File: config.mk
export PLATFORM = asap7
export DESIGN_NAME = tscs_error_corrector
export DESIGN_NICKNAME = d
export VERILOG_FILES = /design/src/rtl/tscs_error_corrector_pkg.sv /design/src/rtl/tscs_error_corrector_loc_flag_reduce.sv /design/src/rtl/tscs_error_corrector.sv
export SDC_FILE = /design/constraint.sdc
export NUM_CORES = 1
export LEC_CHECK = 0
export ABC_AREA = 1
export BUFFER_PORTS_ARGS = -buffer_cell BUFx2_ASAP7_75t_R
export CAP_MARGIN = 20
export CORE_MARGIN = 1
export CORE_UTILIZATION = 54
export CORNER = TC
export CTS_CLUSTER_DIAMETER = 8
export DETAILED_ROUTE_END_ITERATION = 12
export PLACE_DENSITY = 0.85
export SYNTH_ARGS = -nofsm -noshare
export SYNTH_HDL_FRONTEND = slang
export SYNTH_SLANG_ARGS = --single-unit
File: constraint.sdc
# times in ps, capacitances in fF
create_clock -name clk -period 500 [get_ports clk]
set_input_delay 25 -clock clk [delete_from_list [all_inputs] [get_ports clk]]
set_output_delay 25 -clock clk [all_outputs]
set_load 1 [all_outputs]
File: src/rtl/tscs_error_corrector_pkg.sv
// Shared constants and FSM encoding for the test-syndrome error corrector.
// Latency: n/a (declarations only).
// Backpressure: n/a.
package tscs_error_corrector_pkg;

   localparam int DEF_PARALLELISM = 4;
   localparam int DEF_ALPHA_NUM   = 3;
   localparam int DEF_CNT_W       = $clog2(DEF_ALPHA_NUM + 1);

   typedef enum logic [1:0] {
      ST_IDLE   = 2'd0,
      ST_RUN    = 2'd1,
      ST_REPORT = 2'd2
   } state_t;

endpackage

File: src/rtl/tscs_error_corrector_loc_flag_reduce.sv
// Reduces one beat of root/lane location flags into lane flips, root hits and a collision bit.
// Latency: purely combinational.
// Backpressure: none; evaluated every cycle, the caller decides whether the beat counts.
module loc_flag_reduce #(
   parameter int PARALLELISM = 4,
   parameter int ALPHA_NUM   = 3
)(
   input  logic [ALPHA_NUM*PARALLELISM-1:0] alpha_loc,
   input  logic [ALPHA_NUM-1:0]             root_en,
   output logic [PARALLELISM-1:0]           flip,
   output logic [ALPHA_NUM-1:0]             root_hit,
   output logic                             collide
);

   // Walk every (root, lane) pair; a second hit on a lane or a root within
   // this beat means either two roots share a lane or one root spans two lanes.
   always_comb begin
      flip     = '0;
      root_hit = '0;
      collide  = 1'b0;
      for (int j = 0; j < PARALLELISM; j++) begin
         for (int i = 0; i < ALPHA_NUM; i++) begin
            if (alpha_loc[i + j*ALPHA_NUM] && root_en[i]) begin
               if (flip[j] || root_hit[i]) begin
                  collide = 1'b1;
               end
               flip[j]     = 1'b1;
               root_hit[i] = 1'b1;
            end
         end
      end
   end

endmodule

File: src/rtl/tscs_error_corrector.sv
// Flips Chien-flagged codeword bits and reports per-word correction success or failure.
// Latency: corrected beat 1 cycle after acceptance; out_done 1 cycle after the last beat's data.
// Backpressure: none; beats outside a word are dropped, in_ctr_init aborts any open word.
module tscs_error_corrector
   import tscs_error_corrector_pkg::*;
#(
   parameter int PARALLELISM = DEF_PARALLELISM,
   parameter int ALPHA_NUM   = DEF_ALPHA_NUM,
   parameter int CNT_W       = $clog2(ALPHA_NUM + 1)
)(
   input  logic                             clk,
   input  logic                             in_ctr_Arst_n,
   input  logic                             in_ctr_Srst,
   input  logic                             in_ctr_init,
   input  logic                             in_ctr_en,
   input  logic                             in_ctr_done,
   input  logic [CNT_W-1:0]                 in_err_cnt,
   input  logic [ALPHA_NUM*PARALLELISM-1:0] in_alpha_loc,
   input  logic [PARALLELISM-1:0]           in_data,
   output logic [PARALLELISM-1:0]           out_data,
   output logic                             out_valid,
   output logic                             out_last,
   output logic [CNT_W-1:0]                 out_corr_cnt,
   output logic                             out_done,
   output logic                             out_fail
);

   localparam logic [CNT_W:0] MAX_CNT = ALPHA_NUM[CNT_W:0];

   state_t                 state;
   state_t                 state_nxt;
   logic [CNT_W-1:0]       cnt_lat;
   logic [CNT_W-1:0]       cnt_use;
   logic [CNT_W-1:0]       hit_pop;
   logic [ALPHA_NUM-1:0]   hit;
   logic [ALPHA_NUM-1:0]   hit_base;
   logic [ALPHA_NUM-1:0]   hit_nxt;
   logic [ALPHA_NUM-1:0]   root_en;
   logic [ALPHA_NUM-1:0]   beat_hit;
   logic [PARALLELISM-1:0] flip;
   logic                   dup;
   logic                   dup_base;
   logic                   dup_nxt;
   logic                   collide;
   logic                   accept;
   logic                   report;
   logic                   fail_cond;

   // Root mask: an init beat already uses the incoming count, later beats the latched one.
   always_comb begin
      cnt_use = in_ctr_init ? in_err_cnt : cnt_lat;
      for (int i = 0; i < ALPHA_NUM; i++) begin
         root_en[i] = (i < int'(cnt_use));
      end
   end

   loc_flag_reduce #(
      .PARALLELISM (PARALLELISM),
      .ALPHA_NUM   (ALPHA_NUM)
   ) u_reduce (
      .alpha_loc (in_alpha_loc),
      .root_en   (root_en),
      .flip      (flip),
      .root_hit  (beat_hit),
      .collide   (collide)
   );

   // Sticky hit/dup tracking; init starts a fresh word so prior state is discarded.
   always_comb begin
      accept   = in_ctr_en && (in_ctr_init || (state == ST_RUN));
      report   = (state == ST_REPORT) && !in_ctr_init;
      hit_base = in_ctr_init ? '0 : hit;
      dup_base = in_ctr_init ? 1'b0 : dup;
      hit_nxt  = hit_base;
      dup_nxt  = dup_base;
      if (accept) begin
         hit_nxt = hit_base | beat_hit;
         dup_nxt = dup_base | collide | (|(hit_base & beat_hit));
      end
      hit_pop = '0;
      for (int i = 0; i < ALPHA_NUM; i++) begin
         hit_pop = hit_pop + CNT_W'(hit_nxt[i]);
      end
      fail_cond = (hit_pop != cnt_lat) || dup || ({1'b0, cnt_lat} > MAX_CNT);
   end

   // Next state: init always (re)opens a word, closing at once if done is also set.
   always_comb begin
      state_nxt = state;
      if (in_ctr_init) begin
         state_nxt = in_ctr_done ? ST_REPORT : ST_RUN;
      end else begin
         case (state)
            ST_IDLE:   state_nxt = ST_IDLE;
            ST_RUN:    if (in_ctr_done) state_nxt = ST_REPORT;
            ST_REPORT: state_nxt = ST_IDLE;
            default:   state_nxt = ST_IDLE;
         endcase
      end
   end

   // State, tracking and output registers; both resets clear everything.
   always_ff @(posedge clk or negedge in_ctr_Arst_n) begin
      if (!in_ctr_Arst_n) begin
         state        <= ST_IDLE;
         cnt_lat      <= '0;
         hit          <= '0;
         dup          <= 1'b0;
         out_data     <= '0;
         out_valid    <= 1'b0;
         out_last     <= 1'b0;
         out_corr_cnt <= '0;
         out_done     <= 1'b0;
         out_fail     <= 1'b0;
      end else if (in_ctr_Srst) begin
         state        <= ST_IDLE;
         cnt_lat      <= '0;
         hit          <= '0;
         dup          <= 1'b0;
         out_data     <= '0;
         out_valid    <= 1'b0;
         out_last     <= 1'b0;
         out_corr_cnt <= '0;
         out_done     <= 1'b0;
         out_fail     <= 1'b0;
      end else begin
         state <= state_nxt;
         if (in_ctr_init) begin
            cnt_lat <= in_err_cnt;
         end
         hit          <= hit_nxt;
         dup          <= dup_nxt;
         out_data     <= accept ? (in_data ^ flip) : '0;
         out_valid    <= accept;
         out_last     <= accept && in_ctr_done;
         out_corr_cnt <= hit_pop;
         out_done     <= report;
         out_fail     <= report && fail_cond;
      end
   end

endmodule

Yosys cells after proc, flatten, opt, wreduce, memory -nomap -nowiden
Cells that the tools add are included.
W data, S select, Z words.
- register bits: 18
- output and inout port bits: 10
- add/sub/neg operators: 2
- magnitude comparators: 3
- eq/ne operators: 4
- mux-type cells: 65
- bitwise logic cells: 5
- reduce and logical (&&, ||, !) cells: 26
- operators by type and width (operator ; number):
    $mux W1 ; 52
    $logic_and A1 B1 Y1 ; 16
    $mux W2 ; 8
    $mux W3 ; 3
    $logic_or A1 B1 Y1 ; 8
    $mux W4 ; 2
    $lt A1 B2 Y1 const A ; 2
    $ne A4 B4 Y1 const B ; 1
    $xor A4 B4 Y4 ; 1
    $and A3 B3 Y3 ; 1
    $or A3 B3 Y3 ; 1
    $reduce_or A3 Y1 ; 1
    $add A1 B1 Y2 ; 1
    $add A2 B1 Y2 ; 1
    $eq A2 B1 Y1 const B ; 1
    $eq A2 B2 Y1 const B ; 1
    $lt A2 B2 Y1 const A ; 1
    $ne A2 B2 Y1 ; 1
    $or A1 B1 Y1 ; 2
    $logic_not A1 Y1 ; 1

Longest topological paths before layout
Gate-level depths: netlist (run 1).
- depth in word-level cells: 30
- depth in mapped cells: 12
- gate-level depth less buffers: 11

By module
Synthesis (run 1) repeated with hierarchy kept, for this count alone.
- cells, all modules: 149
- area, all modules: 18.881 µm²
- by module, submodules not included (module ; instances ; cells an instance ; area each (µm²) ; seq. area each (µm²)):
    tscs_error_corrector ; 1 ; 93 ; 13.676 ; 6.823
    loc_flag_reduce ; 1 ; 56 ; 5.205 ; 0.000

Worst setup path after synthesis (run 1)
OpenSTA, ideal clock, no wires.
- kind: flip-flop to flip-flop
- start: register cnt_lat[1]
- end: register out_fail
- arrival time: 373.0 ps
- slack: 119.0 ps
- stages on the path, launching flop included: 11
- buffers on the path: 0
- clock period less this slack: 381.0 ps
- path through: DFFASRHQNx1 -> OAI21x1 -> NOR2x2 -> NOR2x2 -> INVx2 -> NAND2x1 -> AOI22x1 -> FAx1 -> XNOR2x2 -> OR3x1 -> AND2x2
- word-level cells in the longest chain between the ends: 15
- elaborated cells between the ends (all ways): 36
- those cells by class: add/sub (2); order compare (3); eq/ne (1); mux (15); bitwise (1); reduce/logical (14)
- ends and longest elaborated chain (what ; line ; RTL):
    from (decl) ; tscs_error_corrector.sv:32 ; logic [CNT_W-1:0] cnt_lat;
    from (signal assigned) ; tscs_error_corrector.sv:129 ; cnt_lat <= in_err_cnt;
    $mux W2 ; -- ;
    $lt A1 B2 Y1 ; tscs_error_corrector.sv:53 ; root_en[i] = (i < int'(cnt_use));
    $logic_and A1 B1 Y1 ; tscs_error_corrector_loc_flag_reduce.sv:23 ; if (alpha_loc[i + j*ALPHA_NUM] && root_en[i]) begin
    $mux W1 (4 in series) ; tscs_error_corrector_loc_flag_reduce.sv:23 ;
    $or A3 B3 Y3 ; tscs_error_corrector.sv:77 ; hit_nxt = hit_base | beat_hit;
    $mux W3 ; tscs_error_corrector.sv:76 ; if (accept) begin
    $add A1 B1 Y2 ; tscs_error_corrector.sv:82 ; hit_pop = hit_pop + CNT_W'(hit_nxt[i]);
    $add A2 B1 Y2 ; tscs_error_corrector.sv:82 ;
    $ne A2 B2 Y1 (*) ; tscs_error_corrector.sv:84 ; fail_cond = (hit_pop != cnt_lat) || dup || ({1'b0, cnt_lat} > MAX_CNT);
    $logic_or A1 B1 Y1 (*) ; tscs_error_corrector.sv:84 ;
    $logic_and A1 B1 Y1 (*) ; tscs_error_corrector.sv:138 ; out_fail <= report && fail_cond;
    $mux W1 (*) ; tscs_error_corrector.sv:115 ; end else if (in_ctr_Srst) begin
    to (signal assigned) ; tscs_error_corrector.sv:138 ;
    to (decl) ; tscs_error_corrector.sv:25 ; output logic out_fail
Mark *: on every way between the ends. The rest lies on a longest branch, timed or not.
A chain may end at the register's enable or synchronous reset.

Final worst setup path (run 1)
Same ends and word-level chain as after synthesis.

==> results of run 1 <==
## worst min-delay path, delay by kind of cell
| family | cells | cell delay, ps |
|---|---|---|
| compound gates | 1 | 10 |
| buf+inv | 2 | 32 |
## what timing repair did
item | in CTS | in global routing
hold buffers | 6 | 0
setup buffers | 0 | 0
setup endpoints to repair | 0 | 0
endpoints found under the hold margin | 24 | 0
## layout by cell type, fill, tap and decap left out, drive strengths merged
cell,synthesis,final
AND2,7,7
AND3,8,8
AO21,2,2
AOI21,11,11
AOI22,2,2
BUF,3,43
DFFASRHQN,18,18
FA,1,1
INV,30,30
NAND2,21,21
NAND3,2,2
NOR2,21,21
OA21,4,4
OAI21,13,13
OR3,2,2
OR4,1,1
TIEHI,1,18
XNOR2,2,2
## power groups by stage
| stage | clock network [uW] | registers (uW) | logic, uW |
|---|---|---|---|
| 2_1_floorplan | 0 | 30.3 | 25.8 |
| 3_3_place_gp | 0 | 30.4 | 32.1 |
| 3_5_place_dp | 0 | 30.4 | 32.7 |
| 4_1_cts | 26.6 | 29.5 | 33.5 |
| 5_1_grt | 27.7 | 29.6 | 35.1 |
| 6_report | 26.1 | 29.5 | 33.4 |
## worst min path at each step
| stage | startpoint | endpoint | slack [ps] | cells past startpoint |
|---|---|---|---|---|
| after floorplan | in_ctr_Arst_n | cnt_lat[0] | 4 | 0 |
| after global placement | in_ctr_Arst_n | out_last | 37 | 1 |
| after detailed placement | in_ctr_Arst_n | out_last | 38 | 1 |
| after CTS | in_data[2] | out_data[2] | 1 | 3 |
| after global routing | in_data[2] | out_data[2] | 0.4 | 3 |
| final | in_data[2] | out_data[2] | 2 | 3 |
## layer usage
layer | part of all wire, % | vias to the layer above | global-route usage [%]
M1 | - | 554 | -
M2 | 33 | 729 | 12.67
M3 | 50 | 68 | 14.26
M4 | 10 | 25 | 2.639
M5 | 6.4 | 0 | 3.170
M6 | 0 | 0 | 0
M7 | 0 | - | 0
## through the flow
stage,hold slack [ps],cells
final,2.048,248
after global routing,0.3883,248
after CTS,1.357,248
after detailed placement,38.11,238
after global placement,36.80,238
after floorplan,3.837,166
## cell type report
cell class | count | area [um^2]
clock buffers | 4 | 0.3937
tie cells | 18 | 0.7873
flip-flops and latches | 18 | 6.823
fillers | 189 | 9.579
repair buffers | 39 | 2.843
inverters | 30 | 1.341
well taps | 42 | 1.225
multi-input cells | 97 | 10.07
## logic make-up after synthesis
group	share of synthesized area, %
simple gates	31.36
buf+inv	9.572
compound gates	19.61
flops	36.42
xor+xnor	1.712
fa+ha+maj	1.089
other cells	0.2335
## sequential cells by signal, indices dropped and copies added, names as in the netlist
name / flops
dup: 1
out_valid: 1
state: 2
out_data: 4
cnt_lat: 2
out_last: 1
out_corr_cnt: 2
hit: 3
out_fail: 1
out_done: 1
==> key figures, run 1 <==
Outcome
  – Status: finished, final reports clean

STA
  – Slew margin rel.: 64.84%
  – Total negative slack: 0 ps
  – Final setup violation count: 0
  – Tcrit/Tclk final: 80.90%
  – RSZ-0062 raised after global routing: no
  – Fin. Hold Viols: 0
  – Worst-margin pin slew: 112.5 ps
  – Achievable frequency: 2472 MHz
  – Clock skew: 3.449 ps
  – Slew Limit Fails: 0
  – Worst setup margin: 95.50 ps
  – Min Tclk post-route: 404.5 ps

Critical path
  – R2r worst-path depth: 10
  – CP Cell Sequence: OAI21x1 > NOR2x2 > NOR2x2 > INVx2 > NAND2x1 > AOI22x1 > FAx1 > XNOR2x2 > OR3x1 > AND2x2
  – Nature of the critical path endpoint: register
  – Crit path from: cnt_lat[1]
  – R2r setup slk: 96 ps
  – CP bufs+invs: 1
  – Reg-to-reg startpoint: cnt_lat[1]
  – Max incr delay on CP: 77 ps
  – Worst path depth: 10
  – CP Capture Point: out_fail
  – Critical setup path kind: register to register
  – CP max stage cell: DFFASRHQNx1
  – Crit Path Max Fanout: 10
  – R2R Path End: out_fail
  – CP dominant cell by count: NOR2x2
  – CP Launch Type: register
  – Data required, critical path: 533 ps
  – Crit path max-delay family: simple AND/OR/NAND/NOR gates
  – Worst path arrival time: 438 ps

Floorplanning
  – Initial core utilization: 56.66%
  – Core area: 33.07 um^2
  – Die ar.: 62.25 um^2
  – Die Ht: 7.890 um
  – # IOs: 34
  – Die width: 7.890 um
  – Rows: 21

Logic synthesis
  – Post-synth cell types: 23
  – Top cells by area in the synthesized netlist: DFFASRHQNx1, NAND2x1, NOR2x1
  – Post-synth top flop: DFFASRHQNx1
  – Async SR Flop Fraction: 100.0%
  – Synthesized flop and latch total: 18
  – Area share of the largest cell type after synthesis: 36.42%
  – Cell with the most instances after synthesis: INVx1
  – Synth Area per Inst: 0.1257 um^2
  – Post-synth top cells: INVx1, NAND2x1, DFFASRHQNx1, NOR2x1, OAI21x1
  – Seq/Total Area, Yosys: 36.42%
  – Area leader, netlist: DFFASRHQNx1
  – Synthesized area: 18.74 um^2
  – Warnings, synthesis: 1
  – Cell count after synthesis: 149

GRT
  – Largest net degree at the start of global routing: 19
  – First-pass GRT wire length: 528 um
  – Vias in the first global route: 1411
  – Total global routing overflow: 0
  – Gr usage total: 6.678%

Clocking
  – Clock insertion delay at the later pin of the skew report: 46 ps
  – Post-cts gate resize count: 0
  – CTS tree: done
  – Cts bufs inserted: 3
  – Clk pin slew, worst setup/hold paths: 31 ps
  – Clock Tree Root: BUFx2
  – Clock buffer depth: 2
  – # H-tree levels: 1
  – Clk sinks: 18

Finish
  – Area delta synth->final: 25.37%
  – Nets: 232
  – Post-route cell area: 23.49 um^2
  – Post-layout util: 71.03%
  – Proportion of layout cells with a drive suffix above 1: 30.58%
  – # diodes: 0

Placement
  – Dpl ws: 81.51 ps
  – Port Buffer Count: 33
  – Final GP Congestion: 0.5010
  – DP HPWL: 269.6 um
  – Area of placed instances: 22.66 um^2

Route
  – DR WL/cell: 1.262 um
  – Drt drc: 0
  – WL final: 313 um
  – M4 Routed Length: 32 um
  – Total length of routed M3 wires: 157 um
  – Drt initial violations: 27
  – 1st-pass router iterations: 2
  – M2 Wirelength: 102 um
  – DR vias: 1376
  – Post-route ant nets: 0
  – Via density: 5.548

Min path
  – Type of the worst min-delay path: input port to register

Power
  – Comb pwr share: 37.5%
  – Sequential Power Share: 33.1%
  – Clock power share: 29.3%
  – Switch share: 38.34%
  – Max VDD drop: 0.003013 V
  – Power Density: 3788 nW/um^2
  – Int Pwr: 54.84 uW
  – Static Leak: 0.01537 uW
  – Switching power: 34.11 uW
  – Pwr Total: 88.97 uW

Run
  – Max-cap viol count: 0
Note: power is estimated with default switching activity, not from simulation.
==> run 2, diff against run 1 <==
- CORE_UTILIZATION: 54 -> 49
- PLACE_DENSITY: 0.85 -> 0.81
- clock period: 500 -> 370 ps (I/O delays scaled with it)
==> run 2 against run 1 <==
  * Wire length up 13%
  * Global-route usage increased by 0.17 points
  * Final area grew 9.4%
  * Sequential power increased by 34%
  * Total power is 46% higher
  * Die area rose by 7.6%
  * Combinational power is 64% higher
==> key figures, run 2 (synthesis gave the netlist of run 1 again) <==
STA
  – Worst setup margin: 4.053 ps (-91.45 ps)
  – Tcrit/Tclk final: 98.90% (+18 points)
  – Slew margin rel.: 75.10% (+10 points)
  – Fin. Hold Viols: 0 (unchanged)
  – Worst-margin pin slew: 79.69 ps (-32.82 ps)
  – Clock skew: 4.830 ps (+1.381 ps)
  – Min Tclk post-route: 365.9 ps (-38.55 ps)
  – Achievable frequency: 2733 MHz (+11%)
  – Slew Limit Fails: 0 (unchanged)
  – Final setup violation count: 0 (unchanged)

Clocking
  – Clock insertion delay at the later pin of the skew report: 46 ps (about the same)
  – Clock Tree Root: BUFx2
  – Clk pin slew, worst setup/hold paths: 33 ps (+2 ps)
  – Cts bufs inserted: 3 (unchanged)
  – Clock buffer depth: 2 (unchanged)
  – CTS tree: done
  – Clk sinks: 18 (unchanged)
  – # H-tree levels: 1 (unchanged)

Critical path
  – Nature of the critical path endpoint: register
  – Crit Path Max Fanout: 4 (-6)
  – Worst path arrival time: 400 ps (-38 ps)
  – Critical setup path kind: register to register
  – Data required, critical path: 404 ps (-129 ps)
  – CP Launch Type: register

Route
  – Total length of routed M3 wires: 188 um (+20%)
  – WL final: 354 um (+13%)
  – Drt initial violations: 7 (-74%)
  – 1st-pass router iterations: 2 (unchanged)
  – Via density: 5.245 (-5.5%)
  – DR vias: 1432 (+4.1%)
  – M2 Wirelength: 121 um (+19%)
  – Post-route ant nets: 0 (unchanged)
  – DR WL/cell: 1.297 um (+2.7%)
  – M4 Routed Length: 30 um (-6.3%)
  – Drt drc: 0 (unchanged)

Power
  – Static Leak: 0.01850 uW (+20%)
  – Max VDD drop: 0.001703 V (-43%)
  – Power Density: 5056 nW/um^2 (+33%)
  – Pwr Total: 129.9 uW (+46%)

GRT
  – Gr usage total: 6.849% (+0.17 points)
  – Largest net degree at the start of global routing: 19 (unchanged)
  – Total global routing overflow: 0 (unchanged)
  – First-pass GRT wire length: 593 um (+12%)
  – Vias in the first global route: 1470 (+4.2%)

Finish
  – Nets: 255 (+9.9%)
  – Area delta synth->final: 37.12%
  – Most common cell after layout, fill and taps aside: BUFx2
  – Top flop regs: out_data: 4 flops, hit: 3 flops
  – # diodes: 0 (unchanged)
  – Post-layout util: 70.26% (-0.78 points)
  – Most frequent cells in the layout: BUFx2, INVx1
  – Post-route cell area: 25.69 um^2 (+9.4%)
  – Proportion of layout cells with a drive suffix above 1: 38.86% (+8.3 points)
  – Largest Register: out_data
  – Largest register FFs: 4 (unchanged)

Outcome
  – Status: finished, final reports clean

Placement
  – Port Buffer Count: 33 (unchanged)
  – Area of placed instances: 23.58 um^2 (+4.1%)
  – Dpl ws: 5.945 ps (-75.56 ps)
  – Final GP Congestion: 0.4736 (-5.5%)
  – DP HPWL: 295.6 um (+9.6%)

Floorplanning
  – Core area: 36.57 um^2 (+11%)
  – # IOs: 34 (unchanged)
  – Die width: 8.183 um (+3.7%)
  – Initial core utilization: 51.23% (-5.4 points)
  – Rows: 22 (+4.8%)
  – Die Ht: 8.183 um (+3.7%)
  – Die ar.: 66.96 um^2 (+7.6%)

Min path
  – Type of the worst min-delay path: input port to register

Run
  – Max-cap viol count: 0 (unchanged)
run 2: cell types whose count changed in the layout (fill, tap and decap cells not counted), sizes merged:
cell / change
BUF: +23
run 2: path summary, 6_finish.rpt:
kind                          startpoint          to  slack (ps)  cells after the start
min                            in_ctr_en   out_valid           4                      2
max in group asynchronous  in_ctr_Arst_n         dup         336                      3
min reg2reg                     state[0]    out_done          62                      1
max reg2reg                   cnt_lat[0]    out_fail           4                     11
max                           cnt_lat[0]    out_fail           4                     11
min in group asynchronous  in_ctr_Arst_n  cnt_lat[0]           6                      3
run 2: routing by layer:
metal / track usage, % / share of wire [%] / vias to the layer above
M1: - / - / 600
M2: 13.05 / 34 / 755
M3: 14.96 / 53 / 65
M4: 2.353 / 8.5 / 12
M5: 3.054 / 4.0 / 0
M6: 0 / 0 / 0
M7: 0 / 0 / -
run 2: repair_timing:
item / CTS / global route
hold buffers: 9 / 0
setup buffers: 0 / 11
resized for setup: 0 / 4
hold endpoints to repair: 30 / 0
setup endpoints to repair: 0 / 1
run 2: power breakdown:
group	switching, uW	internal, uW	leakage (uW)	total (uW)
clock	18.1	17.4	0.000443	35.5
sequential	1.03	38.6	0.00267	39.6
combinational	29.6	25.2	0.0154	54.8
total	48.7	81.2	0.0185	130
run 2: stage by stage:
step	TNS, ps	instances	hold slack (ps)
detailed placement	0	249	32.45
floorplan	-7.982	166	-2.663
global placement	0	249	31.49
finish	0	273	4.178
CTS	0	262	2.335
global route	-4.813	273	2.604
run 2: cell type report:
cell class	count	area (um^2)
Clock buffer	4	0.3937
Fill cell	172	10.88
Inverter	30	1.356
Multi-Input combinational cell	97	10.15
Sequential cell	18	6.823
Tap cell	44	1.283
Tie cell	18	0.7873
Timing Repair Buffer	62	4.899
run 2: worst max-delay path, stage by stage (launching register included):
cell	delay (ps)
DFFASRHQNx1	69
OAI21x1	38
NAND2x2	20
AOI21x1	21
NOR2x1	21
NAND2x1	23
AOI21x1	20
FAx1	57
BUFx3	25
XNOR2x2	28
OR3x1	14
AND2x2	18
==> run 3, diff against run 2 <==
- CORE_MARGIN: 1 -> 0.5
==> run 3 against run 2 <==
  * Core utilization is 1.1 points lower
  * Via count decreased by 2.5%
  * Flip-flop and latch count unchanged
  * Non-clock buffer count decreased by 6
  * First-iteration DRC count up 140%
  * Sequential power about the same
  * Global-route usage increased by 1.3 points
  * Total power down 3.5%
  * Worst setup slack improved by 8.0 ps
  * Hold slack got worse by 2.5 ps
  * Count of clock-buffer cells in the layout stayed put
==> key figures, run 3 (synthesis gave the netlist of run 1 again) <==
Outcome
  – Status: finished, final reports clean

STA
  – Slew Limit Fails: 0 (unchanged)
  – RSZ-0062 raised after global routing: no
  – Tcrit/Tclk final: 96.73% (-2.2 points)
  – Slew margin rel.: 73.88% (-1.2 points)
  – Worst-margin pin slew: 83.57 ps (+3.879 ps)
  – Clock skew: 3.994 ps (-0.8367 ps)
  – Min Tclk post-route: 357.9 ps (-8.029 ps)
  – Fin. Hold Viols: 0 (unchanged)
  – Final setup violation count: 0 (unchanged)
  – Achievable frequency: 2794 MHz (+2.2%)
  – Worst setup margin: 12.08 ps (+8.029 ps)

Critical path
  – R2r setup slk: 12 ps (+8 ps)
  – Crit path max-delay family: simple AND/OR/NAND/NOR gates
  – Reg-to-reg startpoint: cnt_lat[1]
  – R2r worst-path depth: 11 (unchanged)
  – Data required, critical path: 416 ps (+12 ps)
  – R2R Path End: out_fail
  – CP max stage cell: DFFASRHQNx1
  – CP bufs+invs: 1 (unchanged)
  – Crit Path Max Fanout: 3 (-1)
  – CP Cell Sequence: BUFx3 > NOR2x1 > NOR2x1 > AOI22x1 > NOR2x1 > NAND2x1 > AOI22x1 > FAx1 > XNOR2x2 > OR3x1 > AND2x2
  – CP Launch Type: register
  – Max incr delay on CP: 68 ps (about the same)
  – Worst path arrival time: 404 ps (+4 ps)
  – Critical setup path kind: register to register
  – Nature of the critical path endpoint: register
  – CP dominant cell by count: NOR2x1

Route
  – DR WL/cell: 1.165 um (-10%)
  – M2 Wirelength: 122 um (+0.83%)
  – DR vias: 1396 (-2.5%)
  – Drt initial violations: 17 (+10)
  – Via density: 5.228 (-0.32%)
  – Post-route ant nets: 0 (unchanged)
  – M4 Routed Length: 12 um (-60%)
  – 1st-pass router iterations: 2 (unchanged)
  – Total length of routed M3 wires: 160 um (-15%)
  – WL final: 311 um (-12%)
  – Drt drc: 0 (unchanged)

GRT
  – Vias in the first global route: 1375 (-6.5%)
  – Total global routing overflow: 0 (unchanged)
  – Gr usage total: 8.180% (+1.3 points)
  – First-pass GRT wire length: 524 um (-12%)
  – Largest net degree at the start of global routing: 19 (unchanged)

Finish
  – Nets: 249 (-2.4%)
  – Most frequent cells in the layout: BUFx2, INVx1, NAND2x1
  – Largest Register: out_data
  – Most common cell after layout, fill and taps aside: BUFx2
  – Final cell count without fillers: 267 (-2.2%)
  – # diodes: 0 (unchanged)
  – Proportion of layout cells with a drive suffix above 1: 36.32% (-2.5 points)
  – Fill cells: 194 (+13%)
  – Top flop regs: out_data: 4 flops, hit: 3 flops
  – Largest register FFs: 4 (unchanged)
  – Area delta synth->final: 33.70%

Placement
  – Dpl ws: 0.2008 ps (-5.745 ps)
  – DP HPWL: 258.4 um (-13%)
  – Final GP Congestion: 0.4870 (+2.8%)
  – Port Buffer Count: 33 (unchanged)
  – Dpl cells: 248 (-0.40%)

Power
  – Static Leak: 0.01757 uW (-5.0%)
  – Power Density: 5005 nW/um^2 (-1.0%)
  – Pwr Total: 125.4 uW (-3.5%)
  – Max VDD drop: 0.001674 V (-1.7%)

Clocking
  – Clock Tree Root: BUFx2
  – CTS tree: done
  – Clk pin slew, worst setup/hold paths: 32 ps (about the same)
  – # H-tree levels: 1 (unchanged)
  – Clock buffer depth: 2 (unchanged)
  – Clock insertion delay at the later pin of the skew report: 45 ps (about the same)
  – Clk sinks: 18 (unchanged)
  – Post-cts gate resize count: 0 (unchanged)
  – Cts bufs inserted: 3 (unchanged)

Run
  – Max-cap viol count: 0 (unchanged)

Floorplanning
  – Die Ht: 7.183 um (-12%)
  – Rows: 22 (unchanged)
  – Die width: 7.183 um (-12%)
  – Core area: 36.25 um^2 (-0.88%)
  – # IOs: 34 (unchanged)
  – Initial core utilization: 51.69% (+0.45 points)
  – Die ar.: 51.60 um^2 (-23%)

Min path
  – Type of the worst min-delay path: input port to register
  – Hold EP: out_data[2]
  – Hold path start: in_alpha_loc[8]
  – Hold Path Stages: 3 (+1)
-- run 3: changes by cell type in the layout (fill, tap and decap cells not counted) --
cell / previous run / this run
BUFx2: 45 / 46
NAND2x1: 18 / 19
NAND2x2: 3 / 2
AND3x1: 7 / 8
AND3x2: 1 / 0
BUFx4f: 1 / 0
BUFx3: 18 / 12
-- run 3: through the flow --
step / area [um^2] / hold WS [ps] / util (%) / TNS [ps]
after floorplan: 19.49 / -2.663 / - / -7.982
after global placement: 23.49 / 31.10 / 64.80 / 0
after detailed placement: 23.49 / 30.60 / 64.80 / 0
after CTS: 24.63 / 1.049 / 67.94 / 0
after global routing: 25.05 / 0.9204 / 69.11 / 0
final: 25.05 / 1.696 / 69.11 / 0
-- run 3: worst max path at each step --
stage	depth (start not counted)	slack [ps]	start	endpoint
global route	11	0.5	cnt_lat[1]	out_fail
global placement	11	9	cnt_lat[1]	out_fail
CTS	11	9	cnt_lat[0]	out_fail
finish	11	12	cnt_lat[1]	out_fail
detailed placement	11	0.2	cnt_lat[1]	out_fail
floorplan	10	-8	cnt_lat[1]	out_fail
-- run 3: repair_timing --
| item | in CTS | in global routing |
|---|---|---|
| hold buffers | 9 | 0 |
| setup endpoints to repair | 1 | 1 |
| endpoints found under the hold margin | 30 | 0 |
| gates cloned | 0 | 1 |
| setup buffers | 1 | 4 |
| pin swaps | 1 | 5 |
-- run 3: final cells by class --
class | instances | area [um^2] | share of cell area, %
tie cells | 18 | 0.7873 | 3.143
inverters | 30 | 1.356 | 5.413
flip-flops and latches | 18 | 6.823 | 27.24
clock buffers | 4 | 0.3937 | 1.572
well taps | 44 | 1.283 | 5.122
multi-input cells | 97 | 10.07 | 40.22
repair buffers | 56 | 4.330 | 17.29
-- run 3: report_power, final --
group / switching, uW / internal (uW)
registers: 1.05 / 38.6
logic: 28.3 / 22.3
clock network: 17.7 / 17.4
total: 47.1 / 78.3
-- run 3: metal layers --
metal / global-route usage [%] / share of wire (%) / vias up
M7: 0 / 0 / -
M6: 0 / 0 / 0
M5: 3.961 / 4.8 / 0
M4: 1.161 / 3.9 / 14
M3: 17.58 / 51 / 52
M2: 17.06 / 39 / 742
M1: - / - / 588
-- run 3: worst register-to-register path, delay by kind of cell, from the launching register on --
kind            cells  stage delay [ps]
compound gates      2               45
buf+inv             1               26
flops               1               68
xor+xnor            1               44
fa+ha+maj           1               59
simple gates        6              117
